`src/rtl/proc_pkg.sv`:
```
// Shared opcode and state definitions for the 8-bit processor control path.
package proc_pkg;

    localparam logic [3:0] OP_NOP   = 4'd0;
    localparam logic [3:0] OP_ADD   = 4'd1;
    localparam logic [3:0] OP_SUB   = 4'd2;
    localparam logic [3:0] OP_AND   = 4'd3;
    localparam logic [3:0] OP_OR    = 4'd4;
    localparam logic [3:0] OP_XOR   = 4'd5;
    localparam logic [3:0] OP_LOAD  = 4'd8;
    localparam logic [3:0] OP_STORE = 4'd9;
    localparam logic [3:0] OP_HALT  = 4'd15;

    typedef enum logic [2:0] {
        IDLE   = 3'd0,
        FETCH  = 3'd1,
        DECODE = 3'd2,
        EXEC   = 3'd3,
        MEM    = 3'd4,
        WB     = 3'd5,
        HALT   = 3'd6
    } seq_state_t;

endpackage

```
`src/rtl/seq_timer.sv`:
```
// Loadable down-counter with zero flag; bounds the wait for dm_ready in MEM.
module seq_timer #(
    parameter int W = 3
) (
    input  logic         clk,
    input  logic         reset,
    input  logic         load,
    input  logic         dec,
    input  logic [W-1:0] load_val,
    output logic         zero
);

    logic [W-1:0] cnt;

    always_ff @(posedge clk or negedge reset) begin
        if (!reset) begin
            cnt <= '0;
        end else if (load) begin
            cnt <= load_val;
        end else if (dec && cnt != '0) begin
            cnt <= cnt - W'(1);
        end
    end

    assign zero = (cnt == '0);

endmodule

```
`src/rtl/control_sequencer.sv`:
```
// Multi-cycle FETCH/DECODE/EXEC/MEM/WB sequencer with memory timeout
// and a saturating retired-instruction counter.
module control_sequencer
    import proc_pkg::*;
#(
    parameter int OPCODE_W    = 4,
    parameter int RETIRE_W    = 16,
    parameter int MEM_TIMEOUT = 8
) (
    input  logic                clk,
    input  logic                reset,
    input  logic                run,
    input  logic [OPCODE_W-1:0] opcode,
    input  logic                dm_ready,
    output logic                pc_en,
    output logic                ir_load,
    output logic                alu_en,
    output logic                dm_read,
    output logic                dm_write,
    output logic                rf_write,
    output logic                wb_sel,
    output logic [2:0]          state,
    output logic                halted,
    output logic                err_illegal,
    output logic                err_timeout,
    output logic [RETIRE_W-1:0] retired
);

    localparam int TMR_W =
        (MEM_TIMEOUT > 1) ? $clog2(MEM_TIMEOUT) : 1;

    seq_state_t          state_q;
    seq_state_t          nxt;
    logic [OPCODE_W-1:0] op_q;
    logic                dec_alu;
    logic                dec_mem;
    logic                dec_nop;
    logic                dec_halt;
    logic                q_load;
    logic                q_store;
    logic                go_fetch;
    logic                ill;
    logic                tmo;
    logic                retire_ev;
    logic                t_load;
    logic                t_dec;
    logic                t_zero;

    assign dec_alu  = opcode inside {
        OPCODE_W'(OP_ADD), OPCODE_W'(OP_SUB),
        OPCODE_W'(OP_AND), OPCODE_W'(OP_OR),
        OPCODE_W'(OP_XOR)};
    assign dec_mem  = opcode inside {
        OPCODE_W'(OP_LOAD), OPCODE_W'(OP_STORE)};
    assign dec_nop  = (opcode == OPCODE_W'(OP_NOP));
    assign dec_halt = (opcode == OPCODE_W'(OP_HALT));
    assign q_load   = (op_q == OPCODE_W'(OP_LOAD));
    assign q_store  = (op_q == OPCODE_W'(OP_STORE));

    seq_timer #(.W(TMR_W)) u_timer (
        .clk      (clk),
        .reset    (reset),
        .load     (t_load),
        .dec      (t_dec),
        .load_val (TMR_W'(MEM_TIMEOUT - 1)),
        .zero     (t_zero)
    );

    always_comb begin
        nxt       = state_q;
        go_fetch  = 1'b0;
        ill       = 1'b0;
        tmo       = 1'b0;
        retire_ev = 1'b0;
        t_load    = 1'b0;
        t_dec     = 1'b0;
        unique case (state_q)
            IDLE:   if (run) nxt = FETCH;
            FETCH:  nxt = DECODE;
            DECODE: begin
                unique case (1'b1)
                    dec_alu:  nxt = EXEC;
                    dec_mem: begin
                        nxt    = MEM;
                        t_load = 1'b1;
                    end
                    dec_nop: begin
                        go_fetch  = 1'b1;
                        retire_ev = 1'b1;
                    end
                    dec_halt: nxt = HALT;
                    default: begin
                        go_fetch = 1'b1;
                        ill      = 1'b1;
                    end
                endcase
            end
            EXEC:   nxt = WB;
            MEM: begin
                if (dm_ready) begin
                    if (q_load) begin
                        nxt = WB;
                    end else begin
                        go_fetch  = 1'b1;
                        retire_ev = 1'b1;
                    end
                end else if (t_zero) begin
                    go_fetch = 1'b1;
                    tmo      = 1'b1;
                end else begin
                    t_dec = 1'b1;
                end
            end
            WB: begin
                go_fetch  = 1'b1;
                retire_ev = 1'b1;
            end
            HALT:   nxt = HALT;
            default: nxt = IDLE;
        endcase
        // run is re-sampled on every FETCH entry
        if (go_fetch) nxt = run ? FETCH : IDLE;
    end

    always_ff @(posedge clk or negedge reset) begin
        if (!reset) begin
            state_q     <= IDLE;
            op_q        <= '0;
            err_illegal <= 1'b0;
            err_timeout <= 1'b0;
            retired     <= '0;
        end else begin
            state_q     <= nxt;
            err_illegal <= ill;
            err_timeout <= tmo;
            if (state_q == DECODE) op_q <= opcode;
            if (retire_ev && retired != '1) begin
                retired <= retired + RETIRE_W'(1);
            end
        end
    end

    assign state    = state_q;
    assign pc_en    = (state_q == FETCH);
    assign ir_load  = (state_q == FETCH);
    assign alu_en   = (state_q == EXEC);
    assign dm_read  = (state_q == MEM) && q_load;
    assign dm_write = (state_q == MEM) && q_store;
    assign rf_write = (state_q == WB);
    assign wb_sel   = (state_q == WB) && q_load;
    assign halted   = (state_q == HALT);

endmodule

```
`config.mk`:
```
export PLATFORM = ihp-sg13g2
export DESIGN_NAME = control_sequencer
export DESIGN_NICKNAME = d
export VERILOG_FILES = /design/src/rtl/proc_pkg.sv /design/src/rtl/seq_timer.sv /design/src/rtl/control_sequencer.sv
export SDC_FILE = /design/constraint.sdc
export NUM_CORES = 1
export LEC_CHECK = 0
export ABC_AREA = 1
export BUFFER_PORTS_ARGS = -buffer_cell sg13g2_buf_2
export CAP_MARGIN = 20
export CORE_UTILIZATION = 59
export DETAILED_ROUTE_END_ITERATION = 10
export GPL_TIMING_DRIVEN = 0
export PLACE_DENSITY = 0.91
export SYNTH_ARGS = -nofsm -noshare
export SYNTH_HDL_FRONTEND = slang
export SYNTH_SLANG_ARGS = --single-unit
```
`constraint.sdc`:
```
create_clock -name clk -period 3.65 [get_ports clk]
set_input_delay 0.5475 -clock clk [delete_from_list [all_inputs] [get_ports clk]]
set_output_delay 0.5475 -clock clk [all_outputs]
set_load 0.02 [all_outputs]
```
; After elaboration in Yosys (flattened, before gate mapping)
; Cells that the tools add are included.
[totals]
regBits = 28
in_bits = 8
out_inout_bits = 29
word_cells = 71
[op_classes]
addsub = 2
eq_ne = 22
mux = 26
reduce_logical = 15
[ops]
columns = op, n
row1 = 3-bit case mux with 7 select lines, 1
row2 = "4-bit == test, second input constant", 5
row3 = 3-bit two-way mux, 6
row4 = "16-bit by 1-bit adder with 16-bit output, second input constant", 1
row5 = 1-bit two-way mux, 16
row6 = "16-bit != test, second input constant", 1
row7 = "3-bit == test, second input constant", 3
row8 = "3-bit != test, second input constant", 3
row9 = 3-bit case mux with 3 select lines, 1
row10 = "4-bit by 2-bit == test with 1-bit output, second input constant", 2
row11 = "4-bit by 3-bit == test with 1-bit output, second input constant", 2
row12 = "3-bit by 2-bit == test with 1-bit output, second input constant", 2
row13 = 3-bit zero test, 2
row14 = 1-bit case mux with 3 select lines, 2
row15 = 1-bit logical AND, 5
row16 = "5-bit != test, second input constant", 1
row17 = 5-bit AND reduction, 1
row18 = 5-bit nonzero test, 1
row19 = "4-bit by 1-bit == test with 1-bit output, second input constant", 1
row20 = 4-bit zero test, 1
row21 = 2-bit nonzero test, 2
row22 = 4-bit OR reduction, 1
row23 = "3-bit by 1-bit == test with 1-bit output, second input constant", 1
row24 = 3-bit nonzero test, 1
row25 = 3 further kinds, 3

; Longest topological paths before layout
; Gate-level depths: netlist of the first run.
[logic_depth]
ltp_word = 7
depth_mapped = 14
mapped_depth_nobuf = 13

; Hierarchy
; A second synthesis of the first run with hierarchy kept.
[hier_totals]
hier_cells = 218
hier_area_um2 = 2972.0
[modules_own_cells]
columns = module, n_inst, cells_per_inst, area_per_inst_um2, seq_area_each_um2
row1 = control_sequencer, 1, 191, 2623.6, 1224.7
row2 = seq_timer, 1, 27, 348.4, 147.0

; Least setup slack after synthesis of the first run
; No wires, ideal clock.
[synth_timing]
path_type = flip-flop to flip-flop
from = register retired[0]
to = register retired[4]
setup_ns = 0.118
t_arrival_ns = 1.529
t_required_ns = 3.532
setup_slack_ns = 2.002
stages_incl_launch_ff = 13
n_path_buf = 2
period_less_slack_ns = 1.648
path_cell_list = dfrbpq_1 nand2_2 nor3_2 nand4_1 nor3_2 nand3_1 nor3_2 nand3_1 buf_4 nand2_2 buf_8 nand2_1 nand2_1
[synth_between]
elab_chain_cells = 2
elab_cells_between_ends = 3
classes_between = add/sub (1) / eq/ne (1) / reduce/logical (1)
[synth_rtl]
columns = element, line
row1 = "start, declared", control_sequencer.sv:26  ; output logic [RETIRE_W-1:0] retired
row2 = "start signal, assigned", control_sequencer.sv:138  ; retired <= retired + RETIRE_W'(1);
row3 = "parallel branches: the longest is 2 deep, another holds 16-bit by 1-bit adder with 16-bit output", -
; Parallel ways; which one is timed is not known.
; A chain may end at the register's enable or synchronous reset.

; Worst setup path after layout of the first run
[layout_timing]
from = register retired[0]
to = register retired[1]
; Same word-level chain as after synthesis.

==> load_flow_metrics.sql, run 1 <==
INSERT INTO impl_metrics (metric_group, metric, value, unit) VALUES
('status', 'outcome', 'completed', ''),
('clock_network', 'cts-hold-fix-buffers', '0', ''),
('layout', 'layout_commonest_cell', 'buf_2', ''),
('clock_network', 'max-clock-path-buffers', '2', ''),
('die', 'rows', '17', ''),
('routing', 'vias_per_cell', '5.53', ''),
('clock_network', 'clock_tree.root_cell', 'buf_2', ''),
('synth', 'synth_top_cell_area_share', '48.9', '%'),
('timing', 'worst_slew_margin_rel', '90.2', '%'),
('setup_path', 'worstSetupStartpointType', 'flip-flop', ''),
('setup_path', 'critPathRequiredTime', '3.74', 'ns'),
('routing', 'routed.top_layer', 'Metal4', ''),
('timing', 'fanout_violations', '0', ''),
('routing', 'drt_first_iter_violations', '92', ''),
('place', 'place.detailed.hpwl', '3.96', 'mm'),
('synth', 'synthesis.nets', '201', ''),
('power', 'power.net_switching', '248', 'uW'),
('clock_network', 'post-cts-setup-buffer-count', '0', ''),
('synth', 'synth_cell_types', '24', ''),
('global_routing', 'grt_antenna_before_repair', '0', ''),
('die', 'core_area', '4410', 'sq um'),
('power', 'leakage', '0.0902', 'uW'),
('power', 'p_int', '649', 'uW'),
('routing', 'drc', '0', ''),
('place', 'pre_cts_ws', '1.66', 'ns'),
('die', 'io-pin-count', '37', ''),
('global_routing', 'globalRouteOverflowTotal', '0', ''),
('routing', 'detailroute.via_count', '1345', ''),
('run', 'total_of_max_cap_violations', '0', ''),
('routing', 'wire_per_inst', '19.9', 'microns'),
('die', 'initial_util', '63.6', '%'),
('power', 'clockPowerShare', '9.3', '%'),
('clock_network', 'clk_latency', '0.20', 'ns'),
('setup_path', 'worst_ep_arrival_time', '2.13', 'ns'),
('die', 'fp.dieW', '104', 'microns'),
('timing', 'max_slew.worst_pin.slew', '0.247', 'ns'),
('power', 'netSwitchingFraction', '27.7', '%'),
('setup_path', 'critPathCaptureType', 'flip-flop', ''),
('die', 'die_height', '104', 'microns'),
('timing', 'layout_setup_ws', '1.61', 'ns'),
('routing', 'routedLengthmetal2', '2.56', 'mm'),
('synth', 'number_of_register_bits_inferred_by_synthesis', '28', ''),
('setup_path', 'worst-setup-path-type', 'flip-flop to flip-flop', ''),
('synth', 'ys_top_cells_by_area', 'dfrbpq_1 (49%), nand2_1 (9.8%), nand3_1 (6.8%)', ''),
('global_routing', 'global_route_wire_length_before_repair', '8.11', 'mm'),
('power', 'seq_power_share', '61.2', '%'),
('clock_network', 'postCtsResizedCells', '0', ''),
('place', 'gp_routability_congestion', '0.509', ''),
('routing', 'detailroute.wirelength.metal4', '132', 'microns'),
('die', 'die-area', '10800', 'sq um'),
('place', 'io_buffers', '36', ''),
('layout', 'area_growth', '15.6', '%'),
('timing', 'final.setup.tns', '0', 'ns'),
('layout', 'design.final.nets', '253', ''),
('synth', 'syn_area', '2800', 'sq um'),
('layout', 'layout.cells.most_common_list', 'buf_2 (42), nand2_1 (38), dfrbpq_1 (28), inv_1 (26), nand3_1 (21)', ''),
('clock_network', 'tritoncts', 'built', ''),
('layout', 'fraction_of_layout_cells_with_a_size_suffix_above_1', '21.0', '%'),
('timing', 'final-max-slew-violation-count', '0', ''),
('synth', 'synth_warnings', '1', ''),
('synth', 'netlist_instances', '193', ''),
('clock_network', 'cts.reportedPaths.clkPinSlew', '0.07', 'ns'),
('clock_network', 'cts_htree_levels', '2', ''),
('layout', 'n_antenna_cell', '0', ''),
('timing', 'fin_crit_sh', '55.8', '%'),
('timing', 'timing.final.setup_violations', '0', ''),
('timing', 'hold_viol', '0', ''),
('timing', 'worst_setup_skew_after_layout', '0.00665', 'ns'),
('clock_network', 'numCtsBuffers', '5', ''),
('global_routing', 'first_global_vias', '1338', ''),
('synth', 'avg_cell_area_syn', '14.5', 'sq um');
## kinds of logic (layout without fill, tap and decap cells)
kind of cell | count (synthesis) | in the layout | share of synthesized area [%]
AO/OA/AOI/OAI | 21 | 21 | 7.31
XOR/XNOR | 8 | 8 | 4.14
buffers and inverters | 32 | 82 | 7.77
flip-flops | 28 | 28 | 48.9
multiplexers | 1 | 1 | 0.647
AND/OR/NAND/NOR | 103 | 103 | 31.2
## through the flow
| step | cell area (sq um) | power [uW] | hold WS, ns | instances | util, % |
|---|---|---|---|---|---|
| 2_1_floorplan | 2800 | 731 | 0.279 | 193 | - |
| 3_3_place_gp | 3130 | 807 | 0.285 | 229 | 71.0 |
| 3_5_place_dp | 3200 | 823 | 0.295 | 238 | 72.4 |
| 4_1_cts | 3240 | 902 | 0.316 | 243 | 73.5 |
| 5_1_grt | 3240 | 949 | 0.338 | 243 | 73.5 |
| 6_report | 3240 | 898 | 0.311 | 243 | 73.5 |
## worst paths after layout
path	from	end	slack, ns	depth (start not counted)
worst max register to register	retired[0]	retired[1]	1.61	13
worst max-delay path	retired[0]	retired[1]	1.61	13
max in group asynchronous	reset	retired[1]	2.74	3
min in group asynchronous	reset	retired[2]	0.81	3
worst min register to register	retired[8]	retired[8]	0.31	2
worst min-delay path	retired[8]	retired[8]	0.31	2
## cell usage after synthesis
| cell type | n |
|---|---|
| a21oi_1 | 7 |
| or2_1 | 1 |
| nand4_1 | 3 |
| a21o_1 | 1 |
| buf_2 | 1 |
| mux2_1 | 1 |
| nand3_1 | 21 |
| nor3_1 | 5 |
| xor2_1 | 3 |
| nand2b_1 | 2 |
| nand2_1 | 38 |
| o21ai_1 | 11 |
| nor2_1 | 17 |
| buf_4 | 2 |
| dfrbpq_1 | 28 |
| xnor2_1 | 5 |
| buf_1 | 2 |
| inv_1 | 26 |
| nand2_2 | 3 |
| nor2b_1 | 8 |
| nand3b_1 | 2 |
| nor3_2 | 3 |
| a221oi_1 | 2 |
| buf_8 | 1 |
## worst max-delay path, cell delays in order, from the launching register on
cell and delay [ns]:
dfrbpq_1 0.26, nand2_2 0.10, nor3_2 0.15, nand4_1 0.26, nor3_2 0.21, nand3_1 0.20, nor3_2 0.11, nand3_1 0.09
buf_4 0.11, nand2_2 0.06, buf_8 0.08, buf_1 0.16, nand2_1 0.08, nand2_1 0.04
## power by group through the flow
stage | Clock [uW] | Sequential (uW) | Combinational [uW]
floorplan | 0 | 569 | 162
global placement | 0 | 555 | 252
detailed placement | 0 | 557 | 266
CTS | 87.0 | 549 | 267
global route | 99.9 | 554 | 296
finish | 83.6 | 549 | 265
## final cells by class
| type | instances | area, sq um |
|---|---|---|
| multi-input cells | 133 | 1210 |
| fillers | 217 | 1170 |
| repair buffers | 45 | 392 |
| clock buffers | 5 | 45.4 |
| plain buffers | 6 | 76.2 |
| flip-flops and latches | 28 | 1370 |
| inverters | 26 | 142 |
## routing by layer
metal / GRT usage, % / up-vias
Metal1: - / 741
Metal2: 17.1 / 572
Metal3: 10.4 / 32
Metal4: 0 / 0
Metal5: 0 / -
## registers in the layout, indices dropped and copies added, names as in the netlist
| signal | cells |
|---|---|
| err_illegal | 1 |
| err_timeout | 1 |
| op_q | 4 |
| retired | 16 |
| state | 3 |
| u_timer.cnt | 3 |
(Power assumes the default switching activity.)
==> run 2, diff against run 1 <==
Settings changed: ABC_AREA 1 to 0, CORE_UTILIZATION 59 to 49, PLACE_DENSITY 0.91 to 0.81.
Clock period 3.65 ns to 1.8 ns, I/O delays scaled along.
==> load_flow_metrics.sql, run 2 <==
INSERT INTO impl_metrics (metric_group, metric, value, unit) VALUES
('status', 'outcome', 'completed', ''),
('clock_network', 'clk_latency', '0.19', 'ns'),
('global_routing', 'gr-usage-all-layers', '5.82', '%'),
('synth', 'netlist_top_cells_count', 'dfrbpq_1 (28), nand2_1 (13), nor2_1 (11)', ''),
('synth', 'avg_cell_area_syn', '17.7', 'sq um'),
('routing', 'routedLengthmetal2', '2.50', 'mm'),
('layout', 'layout.cells.most_common_list', 'buf_2 (35), dfrbpq_1 (28), nand2_1 (13), buf_1 (12), nor2_1 (11)', ''),
('clock_network', 'cts.sinks', '28', ''),
('layout', 'area_growth', '16.9', '%'),
('run', 'total_of_max_cap_violations', '0', ''),
('timing', 'fin_crit', '1.58', 'ns'),
('clock_network', 'max-clock-path-buffers', '2', ''),
('layout', 'design.final.nets', '218', ''),
('synth', 'synth_comb_area_leader', 'simple AND/OR/NAND/NOR gates', ''),
('setup_path', 'worst-setup-path-type', 'flip-flop to flip-flop', ''),
('global_routing', 'grt_antenna_before_repair', '0', ''),
('setup_path', 'worst_ep_arrival_time', '1.65', 'ns'),
('routing', 'drt_pass1_iterations', '4', ''),
('timing', 'grt_setup_unrepaired', 'false', ''),
('place', 'place.detailed.hpwl', '3.87', 'mm'),
('die', 'die_height', '110', 'microns'),
('routing', 'drc', '0', ''),
('timing', 'final-max-slew-violation-count', '0', ''),
('die', 'fp.dieW', '110', 'microns'),
('layout', 'fraction_of_layout_cells_with_a_size_suffix_above_1', '28.8', '%'),
('place', 'io_buffers', '35', ''),
('synth', 'post-synth-top-count-cell', 'dfrbpq_1', ''),
('routing', 'vias_per_cell', '6.25', ''),
('synth', 'ys_top_cells_by_area', 'dfrbpq_1 (49%), xor2_1 (4.7%), nor3_2 (4.1%)', ''),
('synth', 'postSynth.topFlopCell', 'dfrbpq_1', ''),
('setup_path', 'worstSetupStartpointType', 'flip-flop', ''),
('synth', 'synth.yosys.seq_area_share', '49.4', '%'),
('clock_network', 'cts-hold-fix-buffers', '0', ''),
('power', 'ir_drop', '4.19', 'mV'),
('routing', 'wire_per_inst', '22.9', 'microns'),
('synth', 'synth_top_cell_area_share', '49.4', '%'),
('global_routing', 'first_global_vias', '1311', ''),
('layout', 'layout_commonest_cell', 'buf_2', ''),
('layout', 'top_regs', 'retired: 16 flops, op_q: 4 flops', ''),
('clock_network', 'cts_htree_levels', '2', ''),
('routing', 'drt_wl_total', '4.76', 'mm'),
('layout', 'n_antenna_cell', '0', ''),
('min_path', 'hold_path.class', 'input port to flip-flop', ''),
('die', 'die-area', '12200', 'sq um'),
('layout', 'final_instance_count_excl_fillers', '208', ''),
('global_routing', 'grt_max_degree', '9', ''),
('clock_network', 'tritoncts', 'built', ''),
('timing', 'fin_crit_sh', '87.8', '%'),
('synth', 'number_of_register_bits_inferred_by_synthesis', '28', ''),
('synth', 'synth_cell_types', '32', ''),
('synth', 'synth.mux.area_fraction', '3.53', '%'),
('timing', 'max_slew.worst_pin.slew', '0.292', 'ns'),
('routing', 'detailroute.via_count', '1300', ''),
('routing', 'route.metal3.wl', '2.12', 'mm'),
('place', 'gp_routability_congestion', '0.514', ''),
('place', 'dp.cells', '202', ''),
('synth', 'yosys.area_share.simple', '29.5', '%'),
('synth', 'synth_top_cell_by_area', 'dfrbpq_1', ''),
('timing', 'maximum_operating_frequency', '632', 'MHz'),
('synth', 'netlist_instances', '157', ''),
('global_routing', 'global_route_wire_length_before_repair', '8.10', 'mm'),
('power', 'leakage', '0.149', 'uW'),
('routing', 'antenna_violating_nets_post_route', '0', ''),
('die', 'nWellTaps', '0', ''),
('synth', 'syn_area', '2780', 'sq um'),
('timing', 'hold_viol', '0', ''),
('die', 'initial_util', '51.7', '%'),
('timing', 'fanout_violations', '0', ''),
('clock_network', 'clock_tree.root_cell', 'buf_4', ''),
('timing', 'final.setup.tns', '0', 'ns'),
('synth', 'xor_and_xnor_fraction_of_the_mapped_netlist_area', '7.32', '%'),
('layout', 'largest_reg_flops', '16', ''),
('global_routing', 'globalRouteOverflowTotal', '0', ''),
('die', 'core_area', '5380', 'sq um'),
('synth', 'synth_warnings', '1', ''),
('timing', 'worst_slew_margin_rel', '88.4', '%'),
('synth', 'synth_compound_gate_area_share', '4.83', '%'),
('setup_path', 'cp_max_fo', '8', ''),
('setup_path', 'critPathCaptureType', 'flip-flop', ''),
('clock_network', 'cts.reportedPaths.clkPinSlew', '0.05', 'ns'),
('clock_network', 'post-cts-setup-buffer-count', '0', ''),
('layout', 'reg_with_most_ffs', 'retired', ''),
('clock_network', 'numCtsBuffers', '5', ''),
('synth', 'synthesis.nets', '165', ''),
('timing', 'timing.final.setup_violations', '0', ''),
('power', 'power.density', '633', 'nW/um^2'),
('routing', 'detailroute.wirelength.metal4', '145', 'microns'),
('die', 'rows', '19', ''),
('clock_network', 'postCtsResizedCells', '0', ''),
('routing', 'drt_first_iter_violations', '97', ''),
('timing', 'worst_setup_skew_after_layout', '0.00293', 'ns'),
('die', 'io-pin-count', '37', ''),
('setup_path', 'critPathRequiredTime', '1.87', 'ns');
## run 2: cell types whose count changed in the layout (fill, tap and decap cells not counted), sizes merged, moves of 5 or more
cell   change
nand2     -28
inv       -16
nand3     -14
nor4       +7
nor2       -6
xor2       +6
nor3       +5
## run 2: cells by family (layout without fill, tap and decap cells)
| group | after synthesis | after routing |
|---|---|---|
| AO/OA/AOI/OAI | 14 | 14 |
| flip-flops | 28 | 28 |
| multiplexers | 5 | 5 |
| buffers and inverters | 16 | 67 |
| XOR/XNOR | 14 | 14 |
| AND/OR/NAND/NOR | 80 | 80 |
## run 2: area by class of cell
type                            instances  area (sq um)
Inverter                               10          54.4
Clock buffer                            5          72.6
Timing Repair Buffer                   46           397
Sequential cell                        28          1370
Buffer                                  6          98.0
Fill cell                             288          2130
Multi-Input combinational cell        113          1250
## run 2: worst max-delay path, stage by stage, from the launching register on
cell and delay (ns):
dfrbpq_1 0.20, buf_8 0.08, buf_1 0.13, nand2b_1 0.14, nor3_1 0.14, a221oi_1 0.12
buf_4 0.13, buf_8 0.08, buf_1 0.19, nor3_2 0.15, xor2_1 0.11
## run 2: path summary, 6_finish.rpt
path	from	endpoint	slack (ns)	cells past startpoint
worst min-delay path	run	state[0]	0.27	3
max in group asynchronous	reset	retired[1]	0.89	4
min in group asynchronous	reset	retired[8]	0.36	2
worst max register to register	state[0]	retired[13]	0.22	10
worst min register to register	retired[3]	retired[3]	0.29	1
worst max-delay path	state[0]	retired[13]	0.22	10
## run 2: stage by stage
step	util, %	total power [uW]	hold WS, ns	area (sq um)	worst slack (ns)
3_3_place_gp	57.6	1800	0.276	3100	0.437
5_1_grt	60.4	2170	0.265	3250	0.0645
2_1_floorplan	-	1630	0.298	2780	0.516
6_report	60.4	2060	0.274	3250	0.219
4_1_cts	60.3	2070	0.265	3240	0.154
3_5_place_dp	58.9	1850	0.279	3170	0.169
## run 2: per-layer routing
metal	GRT usage (%)	vias to the layer above	share of wire [%]
Metal1	-	670	-
Metal5	0	-	0
Metal2	15.1	595	52
Metal4	0	0	3.0
Metal3	8.96	35	44
## run 2: report_power, final
part / internal (uW) / switching [uW] / total [uW]
sequential: 1080 / 84.2 / 1160
clock: 103 / 119 / 222
combinational: 321 / 350 / 671
total: 1500 / 553 / 2060
==> run 3, diff against run 2 <==
Settings changed: CORE_UTILIZATION 49 to 54, PLACE_DENSITY 0.81 to 0.84.
Clock period 1.8 ns to 1.5 ns, I/O delays scaled along.
==> load_flow_metrics.sql, run 3 (synthesis results as in run 2) <==
INSERT INTO impl_metrics (metric_group, metric, value, unit) VALUES
('die', 'rows', '18', ''),
('clock_network', 'cts.sinks', '28', ''),
('layout', 'n_antenna_cell', '0', ''),
('routing', 'antenna_violating_nets_post_route', '0', ''),
('clock_network', 'clk_latency', '0.20', 'ns'),
('layout', 'multiInputGateArea', '1260', 'sq um'),
('setup_path', 'path_buf_inv', '6', ''),
('setup_path', 'cp_top_family', 'buffers and inverters', ''),
('layout', 'layout.core_utilization', '68.3', '%'),
('setup_path', 'cp-startpoint', 'state[0]', ''),
('place', 'place.detailed.hpwl', '4.10', 'mm'),
('layout', 'fillers', '232', ''),
('timing', 'worst_setup_skew_after_layout', '0.00430', 'ns'),
('min_path', 'worst_hold_startpoint', 'run', ''),
('global_routing', 'gr-usage-all-layers', '6.72', '%'),
('setup_path', 'critical_path.reg2reg.startpoint', 'state[0]', ''),
('power', 'seq_power_share', '55.2', '%'),
('layout', 'top_regs', 'retired: 16 flops, op_q: 4 flops', ''),
('die', 'io-pin-count', '37', ''),
('setup_path', 'cp_max_fo', '8', ''),
('global_routing', 'global_route_wire_length_before_repair', '8.30', 'mm'),
('power', 'power.density', '770', 'nW/um^2'),
('power', 'netSwitchingFraction', '27.7', '%'),
('setup_path', 'slowest_delay', '0.21', 'ns'),
('power', 'power.net_switching', '704', 'uW'),
('die', 'die_height', '107', 'microns'),
('timing', 'max_slew.worst_pin.slew', '0.251', 'ns'),
('power', 'ir_drop', '9.93', 'mV'),
('layout', 'layout.cells.most_common_list', 'buf_2 (38), dfrbpq_1 (28), nand2_1 (13), nor2_1 (11), buf_4 (11)', ''),
('setup_path', 'critPathRequiredTime', '1.57', 'ns'),
('layout', 'fraction_of_layout_cells_with_a_size_suffix_above_1', '32.4', '%'),
('power', 'clockPowerShare', '10.8', '%'),
('layout', 'design.final.nets', '220', ''),
('timing', 'fin_crit_sh', '93.8', '%'),
('run', 'total_of_max_cap_violations', '0', ''),
('die', 'initial_util', '57.5', '%'),
('layout', 'layout_commonest_cell', 'buf_2', ''),
('timing', 'hold_viol', '0', ''),
('timing', 'fin_crit', '1.41', 'ns'),
('routing', 'drt_wl_total', '5.21', 'mm'),
('place', 'gp_routability_congestion', '0.515', ''),
('timing', 'final-max-slew-violation-count', '0', ''),
('clock_network', 'numCtsBuffers', '5', ''),
('clock_network', 'cts_htree_levels', '2', ''),
('die', 'nWellTaps', '0', ''),
('timing', 'maximum_operating_frequency', '711', 'MHz'),
('setup_path', 'critPathCaptureType', 'flip-flop', ''),
('setup_path', 'worst-setup-path-type', 'flip-flop to flip-flop', ''),
('layout', 'area_growth', '18.8', '%'),
('clock_network', 'clock_tree.root_cell', 'buf_4', ''),
('global_routing', 'grt_antenna_before_repair', '0', ''),
('global_routing', 'globalRouteOverflowTotal', '0', ''),
('place', 'io_buffers', '35', ''),
('clock_network', 'cts.reportedPaths.clkPinSlew', '0.05', 'ns'),
('timing', 'timing.final.setup_violations', '0', ''),
('die', 'core_area', '4830', 'sq um'),
('global_routing', 'first_global_vias', '1340', ''),
('routing', 'vias_per_cell', '5.99', ''),
('setup_path', 'cp_slowest_cell', 'dfrbpq_1', ''),
('routing', 'drt_pass1_iterations', '4', ''),
('setup_path', 'worst_ep_arrival_time', '1.47', 'ns'),
('power', 'leakage', '0.115', 'uW'),
('routing', 'drt_first_iter_violations', '63', ''),
('setup_path', 'crit_path_cell_trace', 'buf_8 > buf_2 > nor2b_2 > nand2_1 > inv_1 > a221oi_1 > buf_4 > buf_8 > buf_4 > nor3_2 > xor2_1', ''),
('layout', 'storage_cell_area', '1370', 'sq um'),
('routing', 'detailroute.via_count', '1258', ''),
('layout', 'largest_reg_flops', '16', ''),
('timing', 'fanout_violations', '0', ''),
('routing', 'drc', '0', ''),
('routing', 'wire_per_inst', '24.8', 'microns'),
('min_path', 'hold_path.class', 'input port to flip-flop', ''),
('timing', 'grt_setup_unrepaired', 'false', ''),
('die', 'die-area', '11400', 'sq um'),
('power', 'p_int', '1840', 'uW'),
('layout', 'reg_with_most_ffs', 'retired', ''),
('clock_network', 'tritoncts', 'built', ''),
('setup_path', 'worstSetupStartpointType', 'flip-flop', ''),
('die', 'fp.dieW', '107', 'microns'),
('timing', 'final.hold.worst_slack', '0.220', 'ns'),
('clock_network', 'max-clock-path-buffers', '2', ''),
('status', 'outcome', 'completed', ''),
('power', 'p_comb_share', '33.9', '%'),
('clock_network', 'cts-hold-fix-buffers', '0', ''),
('global_routing', 'grt_max_degree', '9', ''),
('timing', 'worst_slew_margin_rel', '90.0', '%');
## run 3: layout make-up
cell class | instances | area share [%]
sequential | 28 | 41.6
multi-input combinational | 113 | 38.3
timing repair buffer | 48 | 13.3
buffer | 6 | 2.97
clock buffer | 5 | 2.20
inverter | 10 | 1.65
## run 3: worst paths after layout
path                             endpoint  slack (ns)  cells past startpoint
hold reg to reg               retired[12]        0.30                      1
setup reg to reg               retired[1]        0.09                     11
max in group asynchronous      retired[9]        0.79                      3
setup / recovery               retired[1]        0.09                     11
min in group asynchronous  u_timer.cnt[2]        0.40                      2
hold / removal                   state[0]        0.22                      3
## run 3: worst register-to-register path: stages, from the launching register on
cell and delay [ns]:
dfrbpq_1 0.21, buf_8 0.09, buf_2 0.11, nor2b_2 0.13, nand2_1 0.08, inv_1 0.07, a221oi_1 0.05, buf_4 0.12
buf_8 0.08, buf_4 0.10, nor3_2 0.11, xor2_1 0.13
## run 3: timing repair
| action | in CTS | in global routing |
|---|---|---|
| endpoints found under the setup margin | 8 | 10 |
| resized for setup | 3 | 3 |
| pin swaps | 0 | 1 |
| hold endpoints to repair | 0 | 0 |
| gates cloned | 0 | 0 |
| setup buffers | 1 | 3 |
## run 3: power by group through the flow
| stage | clock [uW] | combinational [uW] | sequential, uW |
|---|---|---|---|
| after floorplan | 0 | 481 | 1470 |
| after global placement | 0 | 742 | 1420 |
| after detailed placement | 0 | 818 | 1410 |
| after CTS | 283 | 832 | 1400 |
| after global routing | 308 | 935 | 1430 |
| final | 276 | 862 | 1400 |
## run 3: layer usage
layer   track usage (%)  routed length, microns  vias up
Metal4                0                      68        0
Metal1                -                       -      674
Metal3             9.36                    2060       22
Metal5                0                       0        -
Metal2             18.7                    3080      562
## run 3: per-stage QoR
step	setup WS [ns]	instances	instance area (sq um)	setup TNS, ns	power [uW]
floorplan	0.216	157	2780	0	1950
global placement	0.171	192	3100	0	2170
CTS	0.00919	207	3250	0	2520
detailed placement	-0.139	201	3160	-0.860	2230
finish	0.0934	210	3300	0	2540
global route	0.0109	210	3300	0	2670
